[src/rtl/dma_axi_wr_master.sv]
// DMA engine to AXI4 write master bridge.
// Accepts burst requests from the engine and issues them on AW. A small
// length queue tracks accepted bursts so that W beats flow only for accepted
// bursts and WLAST is generated locally. Open bursts are counted until their
// B response arrives. Any bad response or engine framing mismatch sets a
// sticky error flag.
module dma_axi_wr_master #(
  parameter int MAX_OUTST = 4  // max un-responded bursts, power of 2, 2..8
) (
  input  logic        clk,
  input  logic        rst,
  // engine request channel
  input  logic [31:0] wr_req_addr_i,
  input  logic [4:0]  wr_req_len_i,
  input  logic        wr_req_valid_i,
  output logic        wr_req_ready_o,
  // engine data channel
  input  logic [31:0] wr_data_i,
  input  logic        wr_valid_i,
  input  logic        wr_last_i,
  output logic        wr_ready_o,
  // AXI AW
  output logic [31:0] awaddr_o,
  output logic [7:0]  awlen_o,
  output logic [2:0]  awsize_o,
  output logic [1:0]  awburst_o,
  output logic        awvalid_o,
  input  logic        awready_i,
  // AXI W
  output logic [31:0] wdata_o,
  output logic [3:0]  wstrb_o,
  output logic        wlast_o,
  output logic        wvalid_o,
  input  logic        wready_i,
  // AXI B
  input  logic [1:0]  bresp_i,
  input  logic        bvalid_i,
  output logic        bready_o,
  // status
  output logic        busy_o,
  output logic [3:0]  outstanding_o,
  output logic        err_o,
  input  logic        err_clr_i
);

  localparam int PW = $clog2(MAX_OUTST);
  localparam int CW = PW + 1;

  // AW channel state
  logic [31:0] awaddr_q, awaddr_d;
  logic [7:0]  awlen_q, awlen_d;
  logic        awvalid_q, awvalid_d;

  // burst bookkeeping
  logic [3:0]  outstanding_q, outstanding_d;
  logic        err_q, err_d;
  logic [4:0]  bcnt_q, bcnt_d;

  // length queue: one entry per accepted burst whose W beats are not done
  logic [4:0]    lenq_mem [MAX_OUTST];
  logic [PW-1:0] lenq_wptr_q, lenq_wptr_d;
  logic [PW-1:0] lenq_rptr_q, lenq_rptr_d;
  logic [PW-1:0] lenq_rptr_nxt;
  logic [CW-1:0] lenq_cnt_q, lenq_cnt_d;
  logic          lenq_empty, lenq_full;

  // handshake and event strobes
  logic req_hs, w_hs, last_hs, b_hs, bcnt_zero;
  logic frame_err, resp_err;
  logic [4:0] head_next;

  // Combinational outputs and handshake decode.
  always_comb begin
    lenq_empty     = (lenq_cnt_q == '0);
    lenq_full      = (lenq_cnt_q == CW'(MAX_OUTST));
    lenq_rptr_nxt  = lenq_rptr_q + 1'b1;

    wr_req_ready_o = !awvalid_q && (outstanding_q < 4'(MAX_OUTST)) && !lenq_full;
    req_hs         = wr_req_valid_i && wr_req_ready_o;

    wdata_o        = wr_data_i;
    wvalid_o       = wr_valid_i && !lenq_empty;
    wr_ready_o     = wready_i && !lenq_empty;
    w_hs           = wvalid_o && wready_i;
    bcnt_zero      = (bcnt_q == 5'd0);
    wlast_o        = wvalid_o && bcnt_zero;
    last_hs        = w_hs && bcnt_zero;

    bready_o       = (outstanding_q != 4'd0);
    b_hs           = bvalid_i && bready_o;

    frame_err      = w_hs && (wr_last_i != bcnt_zero);
    resp_err       = b_hs && (bresp_i != 2'b00);

    awaddr_o       = awaddr_q;
    awlen_o        = awlen_q;
    awvalid_o      = awvalid_q;
    awsize_o       = 3'b010;
    awburst_o      = 2'b01;
    wstrb_o        = 4'hF;
    outstanding_o  = outstanding_q;
    err_o          = err_q;
    busy_o         = awvalid_q || (outstanding_q != 4'd0) || !lenq_empty;
  end

  // Next-state computation for all registered state.
  always_comb begin
    // NOTE: every variable gets a default first so no path leaves it unassigned, which would infer a latch.
    awaddr_d      = awaddr_q;
    awlen_d       = awlen_q;
    awvalid_d     = awvalid_q;
    outstanding_d = outstanding_q;
    lenq_wptr_d   = lenq_wptr_q;
    lenq_rptr_d   = lenq_rptr_q;
    lenq_cnt_d    = lenq_cnt_q;
    bcnt_d        = bcnt_q;

    // AW: capture on request, hold until the slave accepts
    if (req_hs) begin
      awaddr_d  = wr_req_addr_i;
      awlen_d   = {3'b000, wr_req_len_i};
      awvalid_d = 1'b1;
    end else if (awvalid_q && awready_i) begin
      awvalid_d = 1'b0;
    end

    // open-burst counter; simultaneous open and close cancel out
    unique case ({req_hs, b_hs})
      2'b10:   outstanding_d = outstanding_q + 4'd1;
      2'b01:   outstanding_d = outstanding_q - 4'd1;
      default: outstanding_d = outstanding_q;
    endcase

    // length queue pointers and occupancy
    if (req_hs)  lenq_wptr_d = lenq_wptr_q + 1'b1;
    if (last_hs) lenq_rptr_d = lenq_rptr_nxt;
    unique case ({req_hs, last_hs})
      2'b10:   lenq_cnt_d = lenq_cnt_q + 1'b1;
      2'b01:   lenq_cnt_d = lenq_cnt_q - 1'b1;
      default: lenq_cnt_d = lenq_cnt_q;
    endcase

    // length of the burst that follows the head: a queued entry, or the one
    // being pushed right now when the head is the only entry
    if (lenq_cnt_q > CW'(1)) head_next = lenq_mem[lenq_rptr_nxt];
    else if (req_hs)         head_next = wr_req_len_i;
    else                     head_next = 5'd0;

    // beat counter always mirrors the remaining beats of the head burst
    if (last_hs)                  bcnt_d = head_next;
    else if (w_hs)                bcnt_d = bcnt_q - 5'd1;
    else if (lenq_empty && req_hs) bcnt_d = wr_req_len_i;

    // sticky error: a new error in the same cycle as a clear wins
    err_d = (err_q && !err_clr_i) || frame_err || resp_err;
  end

  // State registers with synchronous active-high reset.
  always_ff @(posedge clk) begin
    // NOTE: sequential state uses non-blocking assignments so every register samples pre-edge values.
    if (rst) begin
      awaddr_q      <= '0;
      awlen_q       <= '0;
      awvalid_q     <= 1'b0;
      outstanding_q <= '0;
      err_q         <= 1'b0;
      bcnt_q        <= '0;
      lenq_wptr_q   <= '0;
      lenq_rptr_q   <= '0;
      lenq_cnt_q    <= '0;
    end else begin
      awaddr_q      <= awaddr_d;
      awlen_q       <= awlen_d;
      awvalid_q     <= awvalid_d;
      outstanding_q <= outstanding_d;
      err_q         <= err_d;
      bcnt_q        <= bcnt_d;
      lenq_wptr_q   <= lenq_wptr_d;
      lenq_rptr_q   <= lenq_rptr_d;
      lenq_cnt_q    <= lenq_cnt_d;
    end
  end

  // Length queue storage write on each accepted request.
  always_ff @(posedge clk) begin
    // NOTE: storage is not reset; entries are only read while the occupancy count marks them valid.
    if (req_hs) lenq_mem[lenq_wptr_q] <= wr_req_len_i;
  end

endmodule
[config.mk]
export PLATFORM = ihp-sg13g2
export DESIGN_NAME = dma_axi_wr_master
export DESIGN_NICKNAME = d
export VERILOG_FILES = /design/src/rtl/dma_axi_wr_master.sv
export SDC_FILE = /design/constraint.sdc
export NUM_CORES = 1
export LEC_CHECK = 0
export BUFFER_PORTS_ARGS = -buffer_cell sg13g2_buf_2
export CAP_MARGIN = 20
export CORE_AREA = 20 20 162 130
export CTS_BUF_LIST = sg13g2_buf_2
export DETAILED_ROUTE_END_ITERATION = 8
export DIE_AREA = 0 0 182 150
export HOLD_SLACK_MARGIN = 0.12
export PLACE_DENSITY = 0.79
export SYNTH_ARGS = -nofsm -noshare
export SYNTH_HDL_FRONTEND = slang
export SYNTH_SLANG_ARGS = --single-unit
[constraint.sdc]
create_clock -name clk -period 1.1 [get_ports clk]
set_input_delay 0.11 -clock clk [delete_from_list [all_inputs] [get_ports clk]]
set_output_delay 0.11 -clock clk [all_outputs]
set_load 0.01 [all_outputs]
==> impl_metrics.py, run 1 <==
metrics = {
    "timing": {
        "period_needed_ns": 1.23,
        "setup_viol": 37,
        "setup_tns_ns": -1.52,
        "finalHoldViolCount": 0,
        "period_share_pct": 111,
        "slew_violations": 0,
        "timing.final.ws_setup_ns": -0.126,
        "grt_setup_unrepaired": "true",
        "drv_fanout": 1,
        "finalClockSkew_ns": 0.0148,
        "slew_headroom_pct": 91.2,
        "tightest_slew_ns": 0.222,
        "fmaxAchievable_mhz": 816,
    },
    "cts": {
        "cts-htree-levels": 4,
        "cts_tree": "done",
        "clk_path_buf_depth": 2,
        "clkSinkCount": 75,
        "cts_buffers": 17,
        "clkTransAtPathRegs_ns": 0.06,
        "cts-root-buf": "buf_2",
        "clock_latency_ns": 0.34,
    },
    "logic_synthesis": {
        "syn_area_um2": 6790,
        "ys_ff_latch": 75,
        "syn_inst": 402,
        "syn_area_per_cell_um2": 16.9,
        "synth_cell_type_count": 30,
        "yosysSeqAreaShare_pct": 54.1,
        "yosys_warnings": 1,
    },
    "route": {
        "routed_via_density": 5.33,
        "drcViolationCount": 0,
        "vias": 3554,
        "detail-route-antenna-nets": 0,
        "drtIter0Drc": 192,
        "dr.pass1.iters": 4,
        "avgRoutedWirePerCell_um": 26.1,
        "wirelength_mm": 17.4,
    },
    "cells_and_area": {
        "area_delta_synth_final_pct": 47.4,
        "drive_above_1_share_pct": 35.2,
        "finalNetCount": 734,
        "final_area_um2": 10000,
        "utilization_pct": 66.8,
        "diodes": 0,
    },
    "global_routing": {
        "grt_max_degree": 17,
        "antenna_found_initial": 0,
        "grtUsageTotal_pct": 8.06,
        "overflow": 0,
        "grt_pass1_vias": 3570,
        "grt_pass1_wl_mm": 24.6,
    },
    "power": {
        "swShare_pct": 26.9,
        "p_comb_share_pct": 36.8,
        "switchingPower_mw": 2.60,
        "peakVddDrop_uv": 9130,
        "power_mw": 9.67,
        "seqPwrFrac_pct": 51.5,
        "power.leakage_nw": 397,
        "internal-power_mw": 7.06,
        "powerDensity_nw_per_um2": 965,
        "clkPwrFrac_pct": 11.7,
    },
    "critical_path": {
        "critPathLaunchType": "flop",
        "worstPathCellList": "or4_1 > buf_1 > nor4_2 > buf_1 > nand3b_1 > o21ai_1 > xnor2_1 > nor2_1",
        "path_buf_inv": 2,
        "cpMostUsedCell": "buf_1",
        "path_depth": 8,
        "cp_data_arrival_time_ns": 1.44,
        "critPathMaxFanout": 4,
        "cpLargestDelayFamily": "simple AND/OR/NAND/NOR gates",
        "timing.rr.start": "bcnt_q[1]$_SDFFE_PP0P_",
        "max_stage_delay_ns": 0.21,
        "path_class": "flop to flop",
        "timing.rr.end": "lenq_cnt_q[1]$_SDFFE_PP0P_",
        "cpMaxStageDelayCell": "or4_1",
        "rrSetupSlack_ns": -0.13,
        "r2r_cells": 8,
        "cp-end-kind": "flop",
        "critical_path_required_ns": 1.32,
    },
    "die": {
        "core_area_um2": 15000,
        "io_pins": 173,
        "die_w_um": 182,
        "num_tap_cells": 0,
        "die_h_um": 150,
        "core.rowCount": 28,
        "start_util_pct": 45.3,
        "dieArea_um2": 27300,
    },
    "hold_path": {
        "hold_path_end": "bcnt_q[4]$_SDFFE_PP0P_",
        "whs_path_depth": 6,
        "hp-class": "primary input to flop",
        "hp-start": "wr_valid_i",
    },
    "place": {
        "numPortBuffers": 96,
        "placed_area_um2": 8280,
        "place_hpwl_mm": 11.8,
        "dp_slack_ns": -0.133,
        "gp_congestion": 0.602,
    },
    "run_status": {
        "status": "finished, violations left",
        "violations": "max-fanout violations, negative setup slack",
    },
    "flow_run": {
        "cap_violations": 0,
    },
}
-- kinds of logic after synthesis --
group,synth area share (%)
xor+xnor,2.99
mux,7.08
compound gates,9.88
buf+inv,7.93
other cells,0.214
simple gates,17.8
flops,54.1
-- tightest hold or removal path, cell delays in order --
cell     delay, ns
buf_2         0.06
nand2_1       0.06
nor4_2        0.06
buf_4         0.11
a21oi_2       0.07
nor3_2        0.03
-- through the flow --
stage | hold WS (ns) | instances
final | 0.204 | 667
after global routing | 0.173 | 667
after CTS | 0.138 | 659
after detailed placement | 0.220 | 572
after global placement | 0.220 | 570
after floorplan | 0.216 | 487
-- Yosys cell counts --
master | instances | area (µm²)
inv_1 | 6 | 32.7
a22oi_1 | 9 | 97.6
nand3b_1 | 3 | 38.1
and2_1 | 10 | 90.7
nor2_2 | 1 | 10.9
xnor2_1 | 10 | 145
buf_8 | 1 | 23.6
or4_1 | 4 | 58.1
xor2_1 | 4 | 58.1
nand2b_1 | 2 | 18.1
a21oi_1 | 48 | 435
dfrbpq_1 | 75 | 3670
nor3_2 | 3 | 49.0
or2_1 | 2 | 18.1
nand2_2 | 1 | 10.9
nor4_2 | 1 | 21.8
tielo | 1 | 7.26
mux4_1 | 5 | 191
nor3_1 | 4 | 36.3
a221oi_1 | 2 | 29.0
buf_2 | 6 | 54.4
nand3_1 | 3 | 27.2
and3_1 | 1 | 12.7
buf_1 | 59 | 428
tiehi | 1 | 7.26
mux2_1 | 16 | 290
o21ai_1 | 12 | 109
nand2_1 | 87 | 631
nor2_1 | 21 | 152
nor2b_1 | 4 | 36.3
-- timing repair --
| item | 4_1_cts | 5_1_grt |
|---|---|---|
| gates cloned | 0 | 0 |
| hold buffers | 44 | 1 |
| gates resized for setup | 29 | 79 |
| endpoints found under the setup margin | 44 | 78 |
| pin swaps | 13 | 28 |
| setup buffers | 11 | 10 |
| endpoints found under the hold margin | 65 | 1 |
-- final cells by class --
type,count,area [µm²]
clock buffers,27,245
clock inverters,5,27.2
fillers,670,4970
inverters,6,32.7
multi-input cells,253,2840
flip-flops and latches,75,3690
tie cells,87,631
repair buffers,214,2560
-- cell usage in the layout (no fill, tap or decap), drive strengths merged --
cell         synthesis  final
a21oi               48     48
a221oi               2      2
a22oi                9      9
and2                10     10
and3                 1      1
buf                 66    196
dfrbpq              75     75
dlygate4sd3          0     45
inv                  6     11
mux2                16     16
mux4                 5      5
nand2               88     88
nand2b               2      2
nand3                3      3
nand3b               3      3
nor2                22     22
nor2b                4      4
nor3                 7      7
nor4                 1      1
o21ai               12     12
or2                  2      2
or4                  4      4
tiehi                1     81
tielo                1      6
xnor2               10     10
xor2                 4      4
-- registers in the layout (all words and copies together) (netlist names) --
| signal | cells |
|---|---|
| awaddr_o | 32 |
| lenq_mem | 20 |
| awlen_o | 5 |
| bcnt_q | 5 |
| outstanding_o | 4 |
| lenq_cnt_q | 3 |
| lenq_rptr_q | 2 |
| lenq_wptr_q | 2 |
| awvalid_o | 1 |
| err_o | 1 |
-- how the worst max path moves through the flow --
stage / start / to / slack, ns
4_1_cts: bcnt_q[1]$_SDFFE_PP0P_ / wlast_o / -0.13
2_1_floorplan: outstanding_o[2]$_SDFFE_PP0P_ / lenq_mem[0][0]$_DFFE_PP_ / -0.02
3_5_place_dp: outstanding_o[2]$_SDFFE_PP0P_ / awaddr_o[21]$_SDFFE_PP0P_ / -0.13
3_3_place_gp: bcnt_q[1]$_SDFFE_PP0P_ / lenq_rptr_q[1]$_SDFFE_PP0P_ / 0.007
5_1_grt: bcnt_q[2]$_SDFFE_PP0P_ / lenq_cnt_q[1]$_SDFFE_PP0P_ / -0.18
6_report: bcnt_q[1]$_SDFFE_PP0P_ / lenq_cnt_q[1]$_SDFFE_PP0P_ / -0.13
-- power by group through the flow --
stage	clock network, mW	logic [mW]	registers, mW
2_1_floorplan	0	1.56	5.05
3_3_place_gp	0	2.46	5.00
3_5_place_dp	0	2.56	5.03
4_1_cts	1.15	2.92	4.97
5_1_grt	1.26	3.81	5.03
6_report	1.13	3.56	4.98
-- per-layer routing --
layer | part of all wire (%) | wire [µm] | global-route usage, % | up-vias
Metal5 | 0 | 0 | 0 | -
Metal2 | 55 | 9610 | 21.1 | 1643
Metal4 | 4.3 | 754 | 0.273 | 0
Metal1 | - | - | - | 1789
Metal3 | 40 | 7030 | 12.1 | 122
(Power assumes the default switching activity.)
==> run 2, diff against run 1 <==
--- a/config.mk
+++ b/config.mk
@@ -12,7 +12,8 @@
 export DETAILED_ROUTE_END_ITERATION = 8
 export DIE_AREA = 0 0 182 150
 export HOLD_SLACK_MARGIN = 0.12
-export PLACE_DENSITY = 0.79
+export MAX_ROUTING_LAYER = Metal4
+export PLACE_DENSITY_LB_ADDON = 0.15
 export SYNTH_ARGS = -nofsm -noshare
 export SYNTH_HDL_FRONTEND = slang
 export SYNTH_SLANG_ARGS = --single-unit
==> run 2 against run 1 <==
The run still ends with max-fanout violations, negative setup slack unresolved. First-iteration DRC count shrank 28%. Sequential cell count is the same. Count of clock-buffer cells in the layout shrank 2. Sequential share of layout area shrank 1.6 points. Die area is the same. Setup slack gained 0.0094 ns. Register-to-register slack is essentially flat. Non-clock buffer count grew 19. Combinational power grew 5%. Clock power is essentially flat. Via count shrank 4.5%. Routed wire length shrank 7.7%.
==> impl_metrics.py, run 2 (synthesis gave the netlist of run 1 again) <==
metrics = {
    "cells_and_area": {
        "finalNetCount": 753,
        "utilization_pct": 70.0,
        "layout_common_cells": "135 x buf_2, 81 x tiehi, 69 x dfrbpq_1, 64 x nand2_2, 59 x buf_1",
        "final_area_um2": 10500,
        "final_cell_count_no_fill": 684,
        "largest_reg_flops": 32,
        "area_delta_synth_final_pct": 54.3,
        "final_common_cell": "buf_2",
        "fill_cells": 687,
        "diodes": 0,
        "drive_above_1_share_pct": 41.4,
    },
    "power": {
        "swShare_pct": 27.0,
        "clkPwrFrac_pct": 11.2,
        "powerDensity_nw_per_um2": 937,
        "seqPwrFrac_pct": 50.6,
        "power.leakage_nw": 367,
        "peakVddDrop_uv": 15700,
        "switchingPower_mw": 2.65,
        "p_comb_share_pct": 38.2,
        "power_mw": 9.83,
        "internal-power_mw": 7.17,
    },
    "cts": {
        "clkSinkCount": 75,
        "cts-root-buf": "buf_2",
        "clkTransAtPathRegs_ns": 0.07,
        "cts-htree-levels": 4,
        "clock_latency_ns": 0.34,
        "clk_path_buf_depth": 2,
        "cts_buffers": 17,
        "cts_tree": "done",
    },
    "die": {
        "core_area_um2": 15000,
        "start_util_pct": 45.3,
        "num_tap_cells": 0,
        "io_pins": 173,
        "dieArea_um2": 27300,
        "die_h_um": 150,
        "die_w_um": 182,
        "core.rowCount": 28,
    },
    "run_status": {
        "status": "finished, violations left",
        "violations": "max-fanout violations, negative setup slack",
    },
    "critical_path": {
        "path_class": "flop to flop",
        "critPathLaunchType": "flop",
        "path_buf_inv": 2,
        "critical_path_required_ns": 1.33,
        "cp_data_arrival_time_ns": 1.45,
        "cpMaxStageDelayCell": "or4_1",
        "worstPathCellList": "or4_1 > buf_1 > nor4_2 > o21ai_1 > buf_1 > o21ai_1 > xnor2_1 > nor2_1",
        "max_stage_delay_ns": 0.24,
        "critPathMaxFanout": 4,
        "path_depth": 8,
        "cpLargestDelayFamily": "simple AND/OR/NAND/NOR gates",
        "cp-end-kind": "flop",
        "r2r_cells": 8,
    },
    "timing": {
        "fmaxAchievable_mhz": 822,
        "finalHoldViolCount": 0,
        "slew_violations": 0,
        "setup_viol": 71,
        "timing.hold.ws_ns": 0.185,
        "tightest_slew_ns": 0.218,
        "period_share_pct": 111,
        "slew_headroom_pct": 91.3,
        "grt_setup_unrepaired": "true",
        "setup_tns_ns": -2.89,
        "finalClockSkew_ns": 0.0213,
        "timing.final.ws_setup_ns": -0.116,
        "drv_fanout": 1,
        "period_needed_ns": 1.22,
    },
    "route": {
        "dr.pass1.iters": 4,
        "wirelength_mm": 16.1,
        "avgRoutedWirePerCell_um": 23.5,
        "drtIter0Drc": 139,
        "routed_via_density": 4.96,
        "vias": 3393,
        "drcViolationCount": 0,
        "detail-route-antenna-nets": 0,
    },
    "place": {
        "dp_slack_ns": -0.0869,
        "place_hpwl_mm": 11.5,
        "gp_congestion": 0.672,
        "numPortBuffers": 96,
        "placed_area_um2": 8370,
        "dp_cells": 577,
    },
    "global_routing": {
        "grt_pass1_vias": 3607,
        "grt_pass1_wl_mm": 23.8,
        "overflow": 0,
        "grtUsageTotal_pct": 10.8,
        "grt_max_degree": 17,
        "antenna_found_initial": 0,
    },
    "hold_path": {
        "hp-class": "primary input to flop",
        "whs_path_depth": 6,
    },
    "flow_run": {
        "cap_violations": 0,
    },
}
[run 2: what timing repair did]
item                       in CTS  in global routing
setup buffers                  25                 14
gates resized for setup        28                131
pin swaps                      19                 68
hold endpoints to repair       65                  2
hold buffers                   43                  1
setup endpoints to repair      63                 76
[run 2: power by group through the flow]
stage / registers, mW / logic [mW] / clock network (mW)
after floorplan: 5.05 / 1.56 / 0
after global placement: 5.00 / 2.60 / 0
after detailed placement: 5.03 / 2.66 / 0
after CTS: 4.96 / 3.03 / 1.13
after global routing: 5.02 / 4.04 / 1.23
final: 4.97 / 3.75 / 1.10
[run 2: area by class of cell]
class	instances	area (µm²)	share of cell area [%]
Clock buffer	25	227	2.16
Timing Repair Buffer	233	2820	26.9
Multi-Input combinational cell	253	3060	29.2
Tie cell	87	631	6.02
Inverter	6	34.5	0.329
Sequential cell	75	3690	35.1
Clock inverter	5	27.2	0.260
[run 2: final timing paths]
kind | start | to | slack [ns]
max | bcnt_q[0]$_SDFFE_PP0P_ | lenq_cnt_q[1]$_SDFFE_PP0P_ | -0.12
min | wr_req_valid_i | outstanding_o[1]$_SDFFE_PP0P_ | 0.18
min reg2reg | lenq_mem[2][4]$_DFFE_PP_ | lenq_mem[2][4]$_DFFE_PP_ | 0.30
max reg2reg | bcnt_q[0]$_SDFFE_PP0P_ | lenq_cnt_q[1]$_SDFFE_PP0P_ | -0.12
[run 2: worst register-to-register path, stage delays in order (launching register included)]
cell      delay (ns)
dfrbpq_1        0.19
or4_1           0.24
buf_1           0.09
nor4_2          0.16
o21ai_1         0.10
buf_1           0.09
o21ai_1         0.10
xnor2_1         0.11
nor2_1          0.04
[run 2: layer usage]
layer	share of wire, %	wire, µm	GRT usage, %	vias to the layer above
Metal1	-	-	-	1824
Metal2	55	8900	19.4	1523
Metal3	43	6910	12.4	46
Metal4	1.5	239	0.102	0
Metal5	0	0	-	-
==> run 3, diff against run 2 <==
--- a/config.mk
+++ b/config.mk
@@ -14,6 +14,7 @@
 export HOLD_SLACK_MARGIN = 0.12
 export MAX_ROUTING_LAYER = Metal4
 export PLACE_DENSITY_LB_ADDON = 0.15
+export SETUP_SLACK_MARGIN = 0.1
 export SYNTH_ARGS = -nofsm -noshare
 export SYNTH_HDL_FRONTEND = slang
 export SYNTH_SLANG_ARGS = --single-unit
==> run 3 against run 2 <==
The flow still finishes with violations (max-fanout violations, negative setup slack). Die area stayed put. Largest cell class unchanged. Routed wire length down 0.50%. Sequential power hardly changed. Critical path type unchanged. Sequential cell count unchanged. Highest routed layer unchanged. First-iteration DRC count down 4.3%. Non-clock buffer count fell by 13. Hold slack worse by 0.0054 ns. Via count fell by 0.59%. Cell area rose by 0.55%. Critical endpoint is now bcnt_q[0]$_SDFFE_PP0P_. Cell count down 1.6%.
==> impl_metrics.py, run 3 (synthesis gave the netlist of run 1 again) <==
metrics = {
    "cells_and_area": {
        "final_cell_count_no_fill": 673,
        "area_delta_synth_final_pct": 55.2,
        "drive_above_1_share_pct": 45.0,
        "layout_common_cells": "138 x buf_2, 81 x tiehi, 76 x nand2_2, 67 x dfrbpq_1, 44 x dlygate4sd3_1",
        "final_common_cell": "buf_2",
        "finalNetCount": 740,
        "final_area_um2": 10500,
        "utilization_pct": 70.4,
        "diodes": 0,
        "fill_cells": 657,
        "largest_reg_flops": 32,
    },
    "die": {
        "io_pins": 173,
        "core.rowCount": 28,
        "start_util_pct": 45.3,
        "core_area_um2": 15000,
        "num_tap_cells": 0,
        "dieArea_um2": 27300,
        "die_h_um": 150,
        "die_w_um": 182,
    },
    "timing": {
        "period_needed_ns": 1.21,
        "slew_violations": 0,
        "grt_setup_unrepaired": "true",
        "setup_viol": 59,
        "timing.final.ws_setup_ns": -0.115,
        "fmaxAchievable_mhz": 823,
        "period_share_pct": 110,
        "tightest_slew_ns": 0.250,
        "timing.hold.ws_ns": 0.180,
        "setup_tns_ns": -1.93,
        "slew_headroom_pct": 90.0,
        "drv_fanout": 1,
        "finalClockSkew_ns": 0.0177,
        "finalHoldViolCount": 0,
    },
    "global_routing": {
        "overflow": 0,
        "grt_max_degree": 17,
        "antenna_found_initial": 0,
        "grt_pass1_vias": 3563,
        "grt_pass1_wl_mm": 24.1,
        "grtUsageTotal_pct": 10.9,
    },
    "critical_path": {
        "max_stage_delay_ns": 0.21,
        "cp-end-kind": "flop",
        "critPathMaxFanout": 5,
        "worstPathCellList": "buf_2 > nor3_2 > buf_1 > buf_1 > and3_2 > nor2_2 > a221oi_1 > a21oi_1 > nor2_1",
        "cpMostUsedCell": "buf_1",
        "path_class": "flop to flop",
        "critPathLaunchType": "flop",
        "path_buf_inv": 3,
        "cp_data_arrival_time_ns": 1.41,
        "critical_path_required_ns": 1.30,
        "cpLargestDelayFamily": "simple AND/OR/NAND/NOR gates",
        "cpMaxStageDelayCell": "dfrbpq_2",
    },
    "cts": {
        "cts_buffers": 17,
        "clk_path_buf_depth": 2,
        "cts-htree-levels": 4,
        "clkTransAtPathRegs_ns": 0.07,
        "clkSinkCount": 75,
        "cts-root-buf": "buf_2",
        "cts_tree": "done",
        "clock_latency_ns": 0.33,
    },
    "power": {
        "powerDensity_nw_per_um2": 936,
        "power.leakage_nw": 371,
        "peakVddDrop_uv": 17200,
        "power_mw": 9.87,
    },
    "route": {
        "drcViolationCount": 0,
        "detail-route-antenna-nets": 0,
        "dr.pass1.iters": 4,
        "wirelength_mm": 16.0,
        "avgRoutedWirePerCell_um": 23.7,
        "drtIter0Drc": 133,
        "vias": 3373,
        "routed_via_density": 5.01,
    },
    "place": {
        "numPortBuffers": 96,
        "place_hpwl_mm": 10.9,
        "dp_slack_ns": -0.0957,
        "gp_congestion": 0.671,
        "dp_cells": 570,
        "placed_area_um2": 8330,
    },
    "run_status": {
        "violations": "max-fanout violations, negative setup slack",
        "status": "finished, violations left",
    },
    "hold_path": {
        "hp-class": "primary input to flop",
    },
    "flow_run": {
        "cap_violations": 0,
    },
}
run 3: changes by cell type in the layout (fill, tap and decap cells not counted), sizes merged:
cell,before,now
buf,214,203
run 3: final timing paths:
| path | cells after the start | slack, ns | endpoint | from |
|---|---|---|---|---|
| worst max-delay path | 9 | -0.11 | bcnt_q[0]$_SDFFE_PP0P_ | outstanding_o[3]$_SDFFE_PP0P_ |
| worst min-delay path | 6 | 0.18 | lenq_wptr_q[1]$_SDFFE_PP0P_ | wr_req_valid_i |
| worst max register to register | 9 | -0.11 | bcnt_q[0]$_SDFFE_PP0P_ | outstanding_o[3]$_SDFFE_PP0P_ |
| worst min register to register | 2 | 0.29 | lenq_mem[1][0]$_DFFE_PP_ | lenq_mem[1][0]$_DFFE_PP_ |
run 3: final cells by class:
class / count / area [µm²] / area share (%)
timing repair buffer: 220 / 2820 / 26.7
sequential: 75 / 3690 / 35.0
clock inverter: 5 / 27.2 / 0.258
clock buffer: 27 / 245 / 2.32
multi-input combinational: 253 / 3100 / 29.4
tie: 87 / 631 / 5.99
inverter: 6 / 32.7 / 0.310
run 3: metal layers:
layer	vias to the layer above	GRT usage, %	routed length [µm]
Metal1	1804	-	-
Metal2	1527	21.0	9380
Metal3	42	11.5	6400
Metal4	0	0.102	193
Metal5	-	-	0
run 3: timing repair:
action	4_1_cts	5_1_grt
setup buffers	20	7
hold buffers	44	0
resized for setup	148	26
pin swaps	84	44
hold endpoints to repair	61	0
endpoints found under the setup margin	78	81
run 3: worst register-to-register path, stage delays in order, from the launching register on:
cell and delay, ns:
dfrbpq_2 0.21, buf_2 0.08, nor3_2 0.12, buf_1 0.11, buf_1 0.06, and3_2 0.18
nor2_2 0.05, a221oi_1 0.16, a21oi_1 0.06, nor2_1 0.06
run 3: report_power, final:
group	switching (mW)	internal [mW]	total, mW
registers	0.298	4.69	4.99
logic	1.65	2.09	3.74
clock network	0.659	0.486	1.15
